[src/rtl/mul_uart_tx.sv]
`default_nettype none
// ============================================================================
// Module   : mul_uart_tx
// Function : UART 8N1 transmitter sending a captured 16-bit product as two
//            back-to-back frames, low byte first.
// Revision : 1.0
// ============================================================================
module mul_uart_tx #(
    parameter int CLKS_PER_BIT = 87
) (
    input  logic       clk,
    input  logic       rst_n,
    input  logic       start,
    input  logic [7:0] prod_low,
    input  logic [7:0] prod_high,
    output logic       tx,
    output logic       busy,
    output logic       done
);

    localparam int                CNT_W     = $clog2(CLKS_PER_BIT);
    localparam logic [CNT_W-1:0]  BAUD_LAST = CNT_W'(CLKS_PER_BIT - 1);

    typedef enum logic [1:0] {
        IDLE  = 2'd0,
        START = 2'd1,
        DATA  = 2'd2,
        STOP  = 2'd3
    } state_t;

    state_t           state;
    logic [CNT_W-1:0] baud;
    logic [2:0]       bit_idx;
    logic             byte_idx;
    logic [15:0]      shreg;
    logic             baud_end;

    assign baud_end = (baud == BAUD_LAST);

    // The shift register moves right once per data bit, so after the low
    // frame the high byte already sits in shreg[7:0] for the second frame.
    always_ff @(posedge clk or negedge rst_n) begin
        if (!rst_n) begin
            state    <= IDLE;
            baud     <= '0;
            bit_idx  <= '0;
            byte_idx <= 1'b0;
            shreg    <= '0;
            tx       <= 1'b1;
            busy     <= 1'b0;
            done     <= 1'b0;
        end else begin
            done <= 1'b0;
            case (state)
                IDLE: begin
                    tx   <= 1'b1;
                    busy <= 1'b0;
                    baud <= '0;
                    if (start) begin
                        shreg    <= {prod_high, prod_low};
                        byte_idx <= 1'b0;
                        state    <= START;
                        tx       <= 1'b0;
                        busy     <= 1'b1;
                    end
                end
                START: begin
                    if (baud_end) begin
                        baud    <= '0;
                        bit_idx <= '0;
                        state   <= DATA;
                        tx      <= shreg[0];
                    end else begin
                        baud <= baud + CNT_W'(1);
                    end
                end
                DATA: begin
                    if (baud_end) begin
                        baud  <= '0;
                        shreg <= {1'b0, shreg[15:1]};
                        if (bit_idx == 3'd7) begin
                            state <= STOP;
                            tx    <= 1'b1;
                        end else begin
                            bit_idx <= bit_idx + 3'd1;
                            tx      <= shreg[1];
                        end
                    end else begin
                        baud <= baud + CNT_W'(1);
                    end
                end
                STOP: begin
                    if (baud_end) begin
                        baud <= '0;
                        if (!byte_idx) begin
                            byte_idx <= 1'b1;
                            state    <= START;
                            tx       <= 1'b0;
                        end else begin
                            state <= IDLE;
                            busy  <= 1'b0;
                            done  <= 1'b1;
                        end
                    end else begin
                        baud <= baud + CNT_W'(1);
                    end
                end
                default: state <= IDLE;
            endcase
        end
    end

endmodule
`default_nettype wire

[config.mk]
export PLATFORM = ihp-sg13g2
export DESIGN_NAME = mul_uart_tx
export DESIGN_NICKNAME = d
export VERILOG_FILES = /design/src/rtl/mul_uart_tx.sv
export SDC_FILE = /design/constraint.sdc
export NUM_CORES = 1
export LEC_CHECK = 0
export BUFFER_PORTS_ARGS = -buffer_cell sg13g2_buf_2
export CAP_MARGIN = 5
export CORE_MARGIN = 22
export CORE_UTILIZATION = 24
export CTS_CLUSTER_SIZE = 6
export DETAILED_ROUTE_END_ITERATION = 12
export PLACE_DENSITY_LB_ADDON = 0.05
export SYNTH_ARGS = -nofsm -noshare
export SYNTH_HDL_FRONTEND = slang
export SYNTH_SLANG_ARGS = --single-unit
[constraint.sdc]
create_clock -name clk -period 2.7 [get_ports clk]
set_input_delay 0.54 -clock clk [delete_from_list [all_inputs] [get_ports clk]]
set_output_delay 0.54 -clock clk [all_outputs]
set_load 0.005 [all_outputs]
==> results.md, run 1 <==
| Group | Quantity | Value |
| --- | --- | --- |
| pwr | Clock network fraction of total power | 26.4% |
| critical path | Worst path cell trace | nand3b_1 > or4_2 > a21oi_2 > buf_1 > mux2_1 |
| sta | Fin crit period | 1.52 ns |
| critical path | CP endpoint kind | flip-flop |
| sta | Relative slew slack | 82.4% |
| logic synthesis | Multiplexer fraction of the synthesized cell area | 19.4% |
| logic synthesis | Number of warnings reported in the yosys synthesis log | 1 |
| global route | Maximum number of pins on one net before global-route repair | 9 |
| sta | Count of final max-slew check failures | 0 |
| drt | Drt initial violations | 16 |
| floorplanning | Chip height | 155 µm |
| critical path | Worst stage delay on the critical path | 0.27 ns |
| finish | Area growth from synthesis to layout | 10.5% |
| floorplanning | Standard-cell rows | 29 |
| clock network | Resized cells post-CTS | 0 |
| floorplanning | Effective utilization at floorplan | 24.4% |
| drt | Metal3 Routed Length | 2.57 mm |
| clock network | Hold-fix buffers, CTS | 0 |
| critical path | Slowest cell on the critical path | sg13g2_or4_2 |
| logic synthesis | Mapped Cells | 142 |
| logic synthesis | Syn Area/Cell | 20.8 µm² |
| logic synthesis | Total nets after synthesis | 161 |
| sta | Total of endpoints with negative setup slack in the final report | 0 |
| finish | Leading cell types in the layout, fill and taps excluded | sg13g2_dfrbpq_1 (32), sg13g2_mux2_1 (26), sg13g2_buf_2 (21), sg13g2_nor2_1 (12), sg13g2_buf_1 (10) |
| drt | Wire length reported by the detailed router | 5.37 mm |
| clock network | Setup Fix Bufs, Post-CTS | 0 |
| critical path | Worst-case reg-to-reg path depth | 5 |
| sta | Pins over their fanout limit | 0 |
| global route | Global Route Usage Sum | 3.36% |
| finish | Final design area excluding fillers | 3260 µm² |
| finish | Fill count | 833 |
| logic synthesis | Sequential area share after synthesis | 53.2% |
| pwr | Internal power | 0.000772 W |
| logic synthesis | Simple-Gate Fraction of Synth Area | 14.4% |
| drt | Total vias in the final route | 1152 |
| critical path | Cell depth of the worst setup path | 5 |
| sta | Clock skew after layout | 0.00399 ns |
| clock network | Cell chosen for the clock root | sg13g2_buf_4 |
| floorplanning | Number of tapcells | 0 |
| pwr | Net switching power | 0.000133 W |
| pwr | Sequential fraction of design power | 70.2% |
| global route | Antenna violations before repair | 0 |
| sta | Final period util | 56.3% |
| finish | Fraction of layout cells with a size suffix above 1 | 23.9% |
| drt | Sum of routed wire segments on Metal2 | 2.80 mm |
| sta | Summed negative setup slack over all endpoints | 0 ns |
| critical path | CP startpoint kind | flip-flop |
| drt | Number of iterations in the first detailed-routing pass | 2 |
| global route | GR Overflow Total | 0 |
| clock network | CTS clock-pin slew for the worst setup and hold paths | 0.04 ns |
| clock network | CTS H-tree lvls | 3 |
| clock network | Clk sinks | 32 |
| pwr | Power per Cell Area | 278 nW/µm² |
| critical path | CP Data Arrival Time | 1.63 ns |
| place | Cell count after placement | 167 |
| floorplanning | Total I/O pin count | 22 |
| floorplanning | X dimension of the die | 155 µm |
| clock network | Clock latency at the later pin of the worst-skew pair | 0.23 ns |
| min path | Worst hold-check path type | flip-flop to flip-flop |
| sta | Achievable Freq | 658 MHz |
| critical path | Buffer and inverter count on the worst path | 1 |
| critical path | Worst Path Class, Setup | flip-flop to flip-flop |
| critical path | Critical path's top delay family | simple AND/OR/NAND/NOR gates |
| sta | Unrepaired setup endpoints after global routing | no |
| clock network | Bufs on Longest Clock Path | 2 |
| logic synthesis | Number of distinct library cells after synthesis | 33 |
| place | Post-Place Cell Area | 3130 µm² |
| critical path | Crit path max fanout | 8 |
| sta | Hold Vio Cnt, Final | 0 |
| logic synthesis | Cell Area, Synth | 2950 µm² |
| sta | Worst Hold Slack | 0.308 ns |
| logic synthesis | Synthesized-area fraction occupied by xor and xnor cells | 3.45% |
| drt | Via density | 6.55 |
| drt | Uppermost metal layer occupied by signal nets | Metal4 |
| drt | Length of routed Metal4 wiring | 8 µm |
| finish | Non-filler instance count after layout | 176 |
| outcome | Run status | completed |
| global route | Via count of the first global-routing pass | 1287 |
| pwr | Peak supply drop | 0.00147 V |
| critical path | Worst path required time | 2.81 ns |
| pwr | Sw Ratio | 14.7% |
| global route | First-pass GRT wire length | 8.47 mm |
| flow run | Max-capacitance violation count | 0 |
| sta | Slack of the critical path | 1.18 ns |
| clock network | TritonCTS clock tree | done |
| logic synthesis | Count of state elements after synthesis | 32 |
| pwr | Combinational fraction of design power | 3.5% |
| place | Setup slack at placement | 1.11 ns |
| min path | Hold Path Cell Cnt | 2 |
| logic synthesis | Largest family of logic cells by synthesized area | multiplexers |
| finish | Most common cell after layout, fill and taps aside | sg13g2_dfrbpq_1 |
| sta | Worst slew pin tran | 0.443 ns |
| floorplanning | Die area | 24000 µm² |
| finish | Fin nets | 197 |
| place | Half-perimeter wire length after placement | 4.01 mm |
| pwr | Leakage | 565 nW |
| finish | Antenna diode count | 0 |
| clock network | Inserted Clock Buffers | 9 |
| drt | Post-route antenna net violation count | 0 |
| floorplanning | Core box area | 12100 µm² |
| place | GPL Wtd Cong | 0.470 |
| drt | DRC violation count after routing | 0 |
| logic synthesis | Complex-gate fraction of the synthesized area | 5.47% |
| place | Count of input and output buffers | 21 |
| drt | WL/cell | 30.5 µm |
==> cell type report <==
class                           instances  area (µm²)  share of cell area (%)
Timing Repair Buffer                   31         263                    8.07
Multi-Input combinational cell         98        1260                    38.6
Inverter                                6        38.1                    1.17
Clock buffer                            9         131                    4.01
Sequential cell                        32        1570                    48.1
==> state kept, by name, indices dropped and copies added, names as in the netlist <==
signal / flops
done: 1
tx: 1
shreg: 16
busy: 1
byte_idx: 1
state: 2
baud: 7
bit_idx: 3
==> kinds of logic (layout without fill, tap and decap cells) <==
family                    count (synthesis)  count (layout)
muxes                                    31              31
xor gates and xnor gates                  7               7
AOI/OAI and AO/OA                        15              15
buffers and inverters                    12              46
and+or+nand+nor                          45              45
DFF                                      32              32
==> routing by layer <==
layer   vias to the layer above  GRT usage, %
Metal1                      598             -
Metal2                      552          8.05
Metal3                        2          5.65
Metal4                        0             0
Metal5                        -             0
==> stage by stage <==
stage,util [%],power (W)
CTS,26.9,0.000915
global route,26.9,0.000942
finish,26.9,0.000905
floorplan,-,0.000654
global placement,25.8,0.000673
detailed placement,25.8,0.000673
==> worst paths after layout <==
check                                  start                     end  slack, ns
setup / recovery           baud[0]$_DFF_PN0_    shreg[8]$_DFFE_PN0P_       1.18
max in group asynchronous              rst_n  bit_idx[0]$_DFFE_PN0P_       1.72
hold reg to reg             busy$_DFFE_PN0P_        busy$_DFFE_PN0P_       0.31
min in group asynchronous              rst_n   shreg[15]$_DFFE_PN0P_       0.52
setup reg to reg           baud[0]$_DFF_PN0_    shreg[8]$_DFFE_PN0P_       1.18
hold / removal              busy$_DFFE_PN0P_        busy$_DFFE_PN0P_       0.31
==> tightest hold or removal path, delay by kind of cell (launching register included) <==
kind	cells	cell delay (ns)
flip-flops	1	0.19
AO/OA/AOI/OAI	2	0.09
==> power groups by stage <==
stage | logic (W) | registers, W | clock network (W)
finish | 0.0000314 | 0.000635 | 0.000239
global route | 0.0000345 | 0.000635 | 0.000272
CTS | 0.0000320 | 0.000635 | 0.000248
detailed placement | 0.0000319 | 0.000641 | 0
global placement | 0.0000314 | 0.000641 | 0
floorplan | 0.0000134 | 0.000640 | 0
==> cells in the mapped netlist <==
master | n | area [µm²]
sg13g2_a21oi_1 | 6 | 54.4
sg13g2_a21oi_2 | 1 | 14.5
sg13g2_a221oi_1 | 3 | 43.5
sg13g2_a22oi_1 | 2 | 21.7
sg13g2_and2_1 | 2 | 18.1
sg13g2_and3_1 | 1 | 12.7
sg13g2_and4_2 | 1 | 16.3
sg13g2_buf_1 | 1 | 7.26
sg13g2_buf_2 | 1 | 9.07
sg13g2_buf_4 | 3 | 43.5
sg13g2_buf_8 | 1 | 23.6
sg13g2_dfrbpq_1 | 32 | 1570
sg13g2_inv_1 | 5 | 27.2
sg13g2_inv_4 | 1 | 10.9
sg13g2_mux2_1 | 26 | 472
sg13g2_mux2_2 | 5 | 99.8
sg13g2_nand2_1 | 4 | 29.0
sg13g2_nand2b_1 | 5 | 45.4
sg13g2_nand2b_2 | 1 | 14.5
sg13g2_nand3_1 | 5 | 45.4
sg13g2_nand3b_1 | 2 | 25.4
sg13g2_nand4_1 | 1 | 10.9
sg13g2_nor2_1 | 12 | 87.1
sg13g2_nor2b_1 | 1 | 9.07
sg13g2_nor3_1 | 3 | 27.2
sg13g2_nor4_1 | 3 | 32.7
sg13g2_o21ai_1 | 3 | 27.2
sg13g2_or2_1 | 1 | 9.07
sg13g2_or2_2 | 1 | 10.9
sg13g2_or3_2 | 1 | 14.5
sg13g2_or4_2 | 1 | 16.3
sg13g2_xnor2_1 | 3 | 43.5
sg13g2_xor2_1 | 4 | 58.1
No activity file was read; power rests on OpenSTA's default activity.
==> inputs of run 2 (changes only) <==
- clock period: 2.7 -> 1.23 ns (I/O delays scaled with it)
==> results.md, run 2 (synthesized netlist as in run 1, its figures left out) <==
| Group | Quantity | Value |
| --- | --- | --- |
| outcome | Run status | completed |
| pwr | Peak supply drop | 0.00239 V |
| global route | First-pass GRT wire length | 8.14 mm |
| floorplanning | Chip height | 155 µm |
| drt | WL/cell | 26.9 µm |
| critical path | Worst-case reg-to-reg path depth | 5 |
| finish | Largest reg by FF count | shreg |
| finish | Final design utilization | 28.1% |
| clock network | Bufs on Longest Clock Path | 2 |
| global route | Global Route Usage Sum | 3.22% |
| critical path | CP endpoint kind | flip-flop |
| clock network | Inserted Clock Buffers | 9 |
| clock network | CTS clock-pin slew for the worst setup and hold paths | 0.04 ns |
| finish | Leading cell types in the layout, fill and taps excluded | sg13g2_dfrbpq_1 (32), sg13g2_mux2_1 (26), sg13g2_buf_2 (24), sg13g2_buf_1 (22), sg13g2_nor2_1 (12) |
| finish | Non-filler instance count after layout | 192 |
| sta | Achievable Freq | 878 MHz |
| drt | Post-route antenna net violation count | 0 |
| sta | Pins over their fanout limit | 0 |
| critical path | Worst Path Class, Setup | flip-flop to flip-flop |
| floorplanning | Number of tapcells | 0 |
| sta | Unrepaired setup endpoints after global routing | yes |
| critical path | Worst path required time | 1.34 ns |
| global route | Maximum number of pins on one net before global-route repair | 9 |
| finish | Sequential standard cell area | 1570 µm² |
| critical path | Crit path max fanout | 5 |
| drt | Wire length reported by the detailed router | 5.16 mm |
| drt | Total vias in the final route | 1157 |
| finish | Flip-flop count of the largest register after layout | 16 |
| drt | Drt initial violations | 22 |
| drt | DRC violation count after routing | 0 |
| floorplanning | Core box area | 12100 µm² |
| sta | Fin crit period | 1.14 ns |
| finish | Largest registers | shreg x16, baud x7, bit_idx x3 |
| sta | Relative slew slack | 90.8% |
| clock network | Hold-fix buffers, CTS | 0 |
| critical path | CP Data Arrival Time | 1.24 ns |
| finish | Area of the multi-input gates | 1260 µm² |
| finish | Most common cell after layout, fill and taps aside | sg13g2_dfrbpq_1 |
| floorplanning | X dimension of the die | 155 µm |
| global route | GR Overflow Total | 0 |
| drt | Via density | 6.03 |
| sta | Hold Vio Cnt, Final | 0 |
| floorplanning | Die area | 24000 µm² |
| global route | Via count of the first global-routing pass | 1292 |
| place | GPL Wtd Cong | 0.467 |
| clock network | CTS H-tree lvls | 3 |
| flow run | Max-capacitance violation count | 0 |
| sta | Count of final max-slew check failures | 0 |
| pwr | Leakage | 557 nW |
| floorplanning | Effective utilization at floorplan | 24.4% |
| pwr | Power per Cell Area | 579 nW/µm² |
| finish | Area growth from synthesis to layout | 15.2% |
| finish | Final design area excluding fillers | 3400 µm² |
| min path | Worst hold-check path type | input port to flip-flop |
| finish | Fraction of layout cells with a size suffix above 1 | 24.0% |
| place | Cell count after placement | 181 |
| finish | Fin nets | 213 |
| finish | Fill count | 827 |
| sta | Final period util | 92.6% |
| critical path | CP startpoint kind | flip-flop |
| place | Count of input and output buffers | 21 |
| sta | Clock skew after layout | 0.00320 ns |
| sta | Worst slew pin tran | 0.230 ns |
| clock network | Cell chosen for the clock root | sg13g2_buf_4 |
| floorplanning | Total I/O pin count | 22 |
| place | Half-perimeter wire length after placement | 3.97 mm |
| place | Post-Place Cell Area | 3250 µm² |
| drt | Number of iterations in the first detailed-routing pass | 4 |
| clock network | Clk sinks | 32 |
| finish | Antenna diode count | 0 |
| global route | Antenna violations before repair | 0 |
| clock network | TritonCTS clock tree | done |
| sta | Total of endpoints with negative setup slack in the final report | 0 |
| clock network | Clock latency at the later pin of the worst-skew pair | 0.22 ns |
| min path | Hold Path Cell Cnt | 3 |
| floorplanning | Standard-cell rows | 29 |
run 2: timing repair:
action / 4_1_cts / 5_1_grt
hold endpoints to repair: 0 / 0
setup buffers: 0 / 2
endpoints found under the setup margin: 0 / 17
resized for setup: 0 / 2
run 2: path summary, 6_finish.rpt:
| path | end | startpoint | slack (ns) |
|---|---|---|---|
| hold reg to reg | busy$_DFFE_PN0P_ | busy$_DFFE_PN0P_ | 0.31 |
| min in group asynchronous | bit_idx[2]$_DFFE_PN0P_ | rst_n | 0.27 |
| max in group asynchronous | shreg[2]$_DFFE_PN0P_ | rst_n | 0.67 |
| hold / removal | busy$_DFFE_PN0P_ | start | 0.25 |
| setup reg to reg | shreg[0]$_DFFE_PN0P_ | baud[0]$_DFF_PN0_ | 0.09 |
| setup / recovery | shreg[0]$_DFFE_PN0P_ | baud[0]$_DFF_PN0_ | 0.09 |
run 2: area by class of cell:
type,instances,area share (%)
Inverter,6,1.12
Sequential cell,32,46.2
Clock buffer,9,3.85
Multi-Input combinational cell,98,37.1
Timing Repair Buffer,47,11.8
run 2: critical path, stage by stage, from the launching register on:
cell	delay [ns]
sg13g2_dfrbpq_1	0.17
sg13g2_nand3b_1	0.14
sg13g2_or4_2	0.25
sg13g2_a21oi_2	0.15
sg13g2_buf_2	0.14
sg13g2_mux2_2	0.18
run 2: layer usage:
layer | wire, µm | GRT usage (%) | vias to the layer above
Metal1 | - | - | 631
Metal2 | 2770 | 8.02 | 516
Metal3 | 2360 | 5.20 | 10
Metal4 | 24 | 0 | 0
Metal5 | 0 | 0 | -
run 2: power by group:
part	total [W]	internal, W	switching, W
sequential	0.00139	0.00139	0.00000775
clock	0.000506	0.000267	0.000239
combinational	0.0000676	0.0000404	0.0000271
total	0.00197	0.00169	0.000274
run 2: stage by stage:
stage | hold WS (ns) | setup TNS [ns] | worst slack (ns) | total power (W)
global placement | 0.298 | -0.0146 | -0.0146 | 0.00148
floorplan | 0.273 | 0 | 0.0621 | 0.00143
global route | 0.249 | -0.0227 | -0.00917 | 0.00204
finish | 0.254 | 0 | 0.0912 | 0.00197
CTS | 0.253 | 0 | 0.000804 | 0.00199
detailed placement | 0.300 | 0 | 0.0191 | 0.00148
==> inputs of run 3 (changes only) <==
- PLACE_DENSITY_LB_ADDON: 0.05 -> 0.3
==> results.md, run 3 (synthesized netlist as in run 1, its figures left out) <==
| Group | Quantity | Value |
| --- | --- | --- |
| global route | Via count of the first global-routing pass | 1279 |
| pwr | Net switching power | 0.000269 W |
| clock network | TritonCTS clock tree | done |
| critical path | Worst path cell trace | nand2b_2 > or4_2 > a21oi_2 > buf_2 > mux2_2 |
| place | Half-perimeter wire length after placement | 3.78 mm |
| sta | Clock skew after layout | 0.00682 ns |
| critical path | CP endpoint kind | flip-flop |
| critical path | Worst path required time | 1.33 ns |
| pwr | Overall power consumption | 0.00196 W |
| min path | Worst hold-check path type | input port to asynchronous set/reset pin |
| place | GPL Wtd Cong | 0.478 |
| sta | Achievable Freq | 896 MHz |
| outcome | Run status | completed |
| sta | Total of endpoints with negative setup slack in the final report | 0 |
| floorplanning | X dimension of the die | 155 µm |
| pwr | Clock network fraction of total power | 25.5% |
| critical path | CP Data Arrival Time | 1.22 ns |
| drt | Number of iterations in the first detailed-routing pass | 3 |
| clock network | Inserted Clock Buffers | 9 |
| place | Count of input and output buffers | 21 |
| clock network | Cell chosen for the clock root | sg13g2_buf_4 |
| global route | Maximum number of pins on one net before global-route repair | 9 |
| drt | Wire length reported by the detailed router | 4.88 mm |
| finish | Leading cell types in the layout, fill and taps excluded | sg13g2_dfrbpq_1 (32), sg13g2_mux2_1 (26), sg13g2_buf_2 (24), sg13g2_buf_1 (21), sg13g2_nor2_1 (12) |
| floorplanning | Die area | 24000 µm² |
| sta | Unrepaired setup endpoints after global routing | no |
| finish | Largest registers | shreg x16, baud x7, bit_idx x3 |
| flow run | Max-capacitance violation count | 0 |
| pwr | Sw Ratio | 13.7% |
| floorplanning | Number of tapcells | 0 |
| pwr | Sequential fraction of design power | 71.0% |
| sta | Worst slew pin tran | 0.234 ns |
| global route | Global Route Usage Sum | 3.00% |
| drt | DRC violation count after routing | 0 |
| finish | Area growth from synthesis to layout | 14.5% |
| sta | Fin crit period | 1.12 ns |
| drt | Drt initial violations | 26 |
| floorplanning | Core box area | 12100 µm² |
| sta | Hold Vio Cnt, Final | 0 |
| clock network | Bufs on Longest Clock Path | 2 |
| critical path | Slowest cell on the critical path | sg13g2_or4_2 |
| floorplanning | Chip height | 155 µm |
| finish | Fin nets | 211 |
| critical path | CP startpoint kind | flip-flop |
| global route | Antenna violations before repair | 0 |
| sta | Pins over their fanout limit | 0 |
| pwr | Internal power | 0.00169 W |
| drt | WL/cell | 25.7 µm |
| sta | Summed negative setup slack over all endpoints | 0 ns |
| floorplanning | Effective utilization at floorplan | 24.4% |
| clock network | Clk sinks | 32 |
| pwr | Combinational fraction of design power | 3.5% |
| sta | Count of final max-slew check failures | 0 |
| global route | First-pass GRT wire length | 7.62 mm |
| finish | Most common cell after layout, fill and taps aside | sg13g2_dfrbpq_1 |
| drt | Via density | 5.87 |
| floorplanning | Total I/O pin count | 22 |
| critical path | Worst stage delay on the critical path | 0.28 ns |
| sta | Relative slew slack | 90.7% |
| pwr | Peak supply drop | 0.00355 V |
| drt | Total vias in the final route | 1116 |
| drt | Post-route antenna net violation count | 0 |
| clock network | Hold-fix buffers, CTS | 0 |
| finish | Flip-flop count of the largest register after layout | 16 |
| finish | Antenna diode count | 0 |
| clock network | CTS H-tree lvls | 3 |
| critical path | Worst Path Class, Setup | flip-flop to flip-flop |
| floorplanning | Standard-cell rows | 29 |
| pwr | Power per Cell Area | 582 nW/µm² |
| pwr | Leakage | 557 nW |
| sta | Final period util | 90.8% |
| finish | Largest reg by FF count | shreg |
| critical path | Crit path max fanout | 5 |
| global route | GR Overflow Total | 0 |
| clock network | CTS clock-pin slew for the worst setup and hold paths | 0.04 ns |
| finish | Fraction of layout cells with a size suffix above 1 | 24.2% |
| clock network | Clock latency at the later pin of the worst-skew pair | 0.22 ns |
## run 3: power by group through the flow
stage	Combinational (W)	Sequential, W	Clock, W
6_report	0.0000682	0.00139	0.000502
5_1_grt	0.0000754	0.00139	0.000556
4_1_cts	0.0000695	0.00139	0.000517
3_5_place_dp	0.0000685	0.00141	0
3_3_place_gp	0.0000697	0.00141	0
2_1_floorplan	0.0000294	0.00141	0
## run 3: what timing repair did
| item | CTS | global route |
|---|---|---|
| setup buffers | 0 | 0 |
| gates resized for setup | 0 | 4 |
| endpoints found under the setup margin | 0 | 9 |
## run 3: stage by stage
step | setup slack [ns] | instances | area (µm²) | util (%) | hold WS, ns
2_1_floorplan | 0.0621 | 142 | 2950 | - | 0.273
3_3_place_gp | 0.0871 | 181 | 3230 | 26.7 | 0.294
3_5_place_dp | 0.0531 | 181 | 3230 | 26.7 | 0.289
4_1_cts | 0.0458 | 190 | 3360 | 27.8 | 0.236
5_1_grt | 0.0459 | 190 | 3380 | 27.9 | 0.227
6_report | 0.114 | 190 | 3380 | 27.9 | 0.251
## run 3: worst paths after layout
kind / from / endpoint / slack (ns) / depth (start not counted)
max: baud[5]$_DFF_PN0_ / shreg[4]$_DFFE_PN0P_ / 0.11 / 5
max in group asynchronous: rst_n / shreg[4]$_DFFE_PN0P_ / 0.69 / 2
min: rst_n / busy$_DFFE_PN0P_ / 0.25 / 1
min reg2reg: busy$_DFFE_PN0P_ / busy$_DFFE_PN0P_ / 0.30 / 2
min in group clk: start / busy$_DFFE_PN0P_ / 0.25 / 3
max reg2reg: baud[5]$_DFF_PN0_ / shreg[4]$_DFFE_PN0P_ / 0.11 / 5
## run 3: critical path, delay by kind of cell (launching register included)
family | cells | cell delay [ns]
buf+inv | 1 | 0.14
simple gates | 2 | 0.39
mux | 1 | 0.19
flops | 1 | 0.19
compound gates | 1 | 0.09
## run 3: area by class of cell
class	instances	area [µm²]
Clock buffer	9	131
Fill cell	825	8730
Inverter	6	38.1
Multi-Input combinational cell	98	1270
Sequential cell	32	1570
Timing Repair Buffer	45	370
## run 3: routing by layer
| layer | vias up | routed length, µm | GRT usage, % | part of all wire, % |
|---|---|---|---|---|
| Metal4 | 0 | 13 | 0 | 0.27 |
| Metal2 | 484 | 2420 | 6.51 | 49 |
| Metal1 | 627 | - | - | - |
| Metal3 | 5 | 2450 | 5.56 | 50 |
| Metal5 | - | 0 | 0 | 0 |
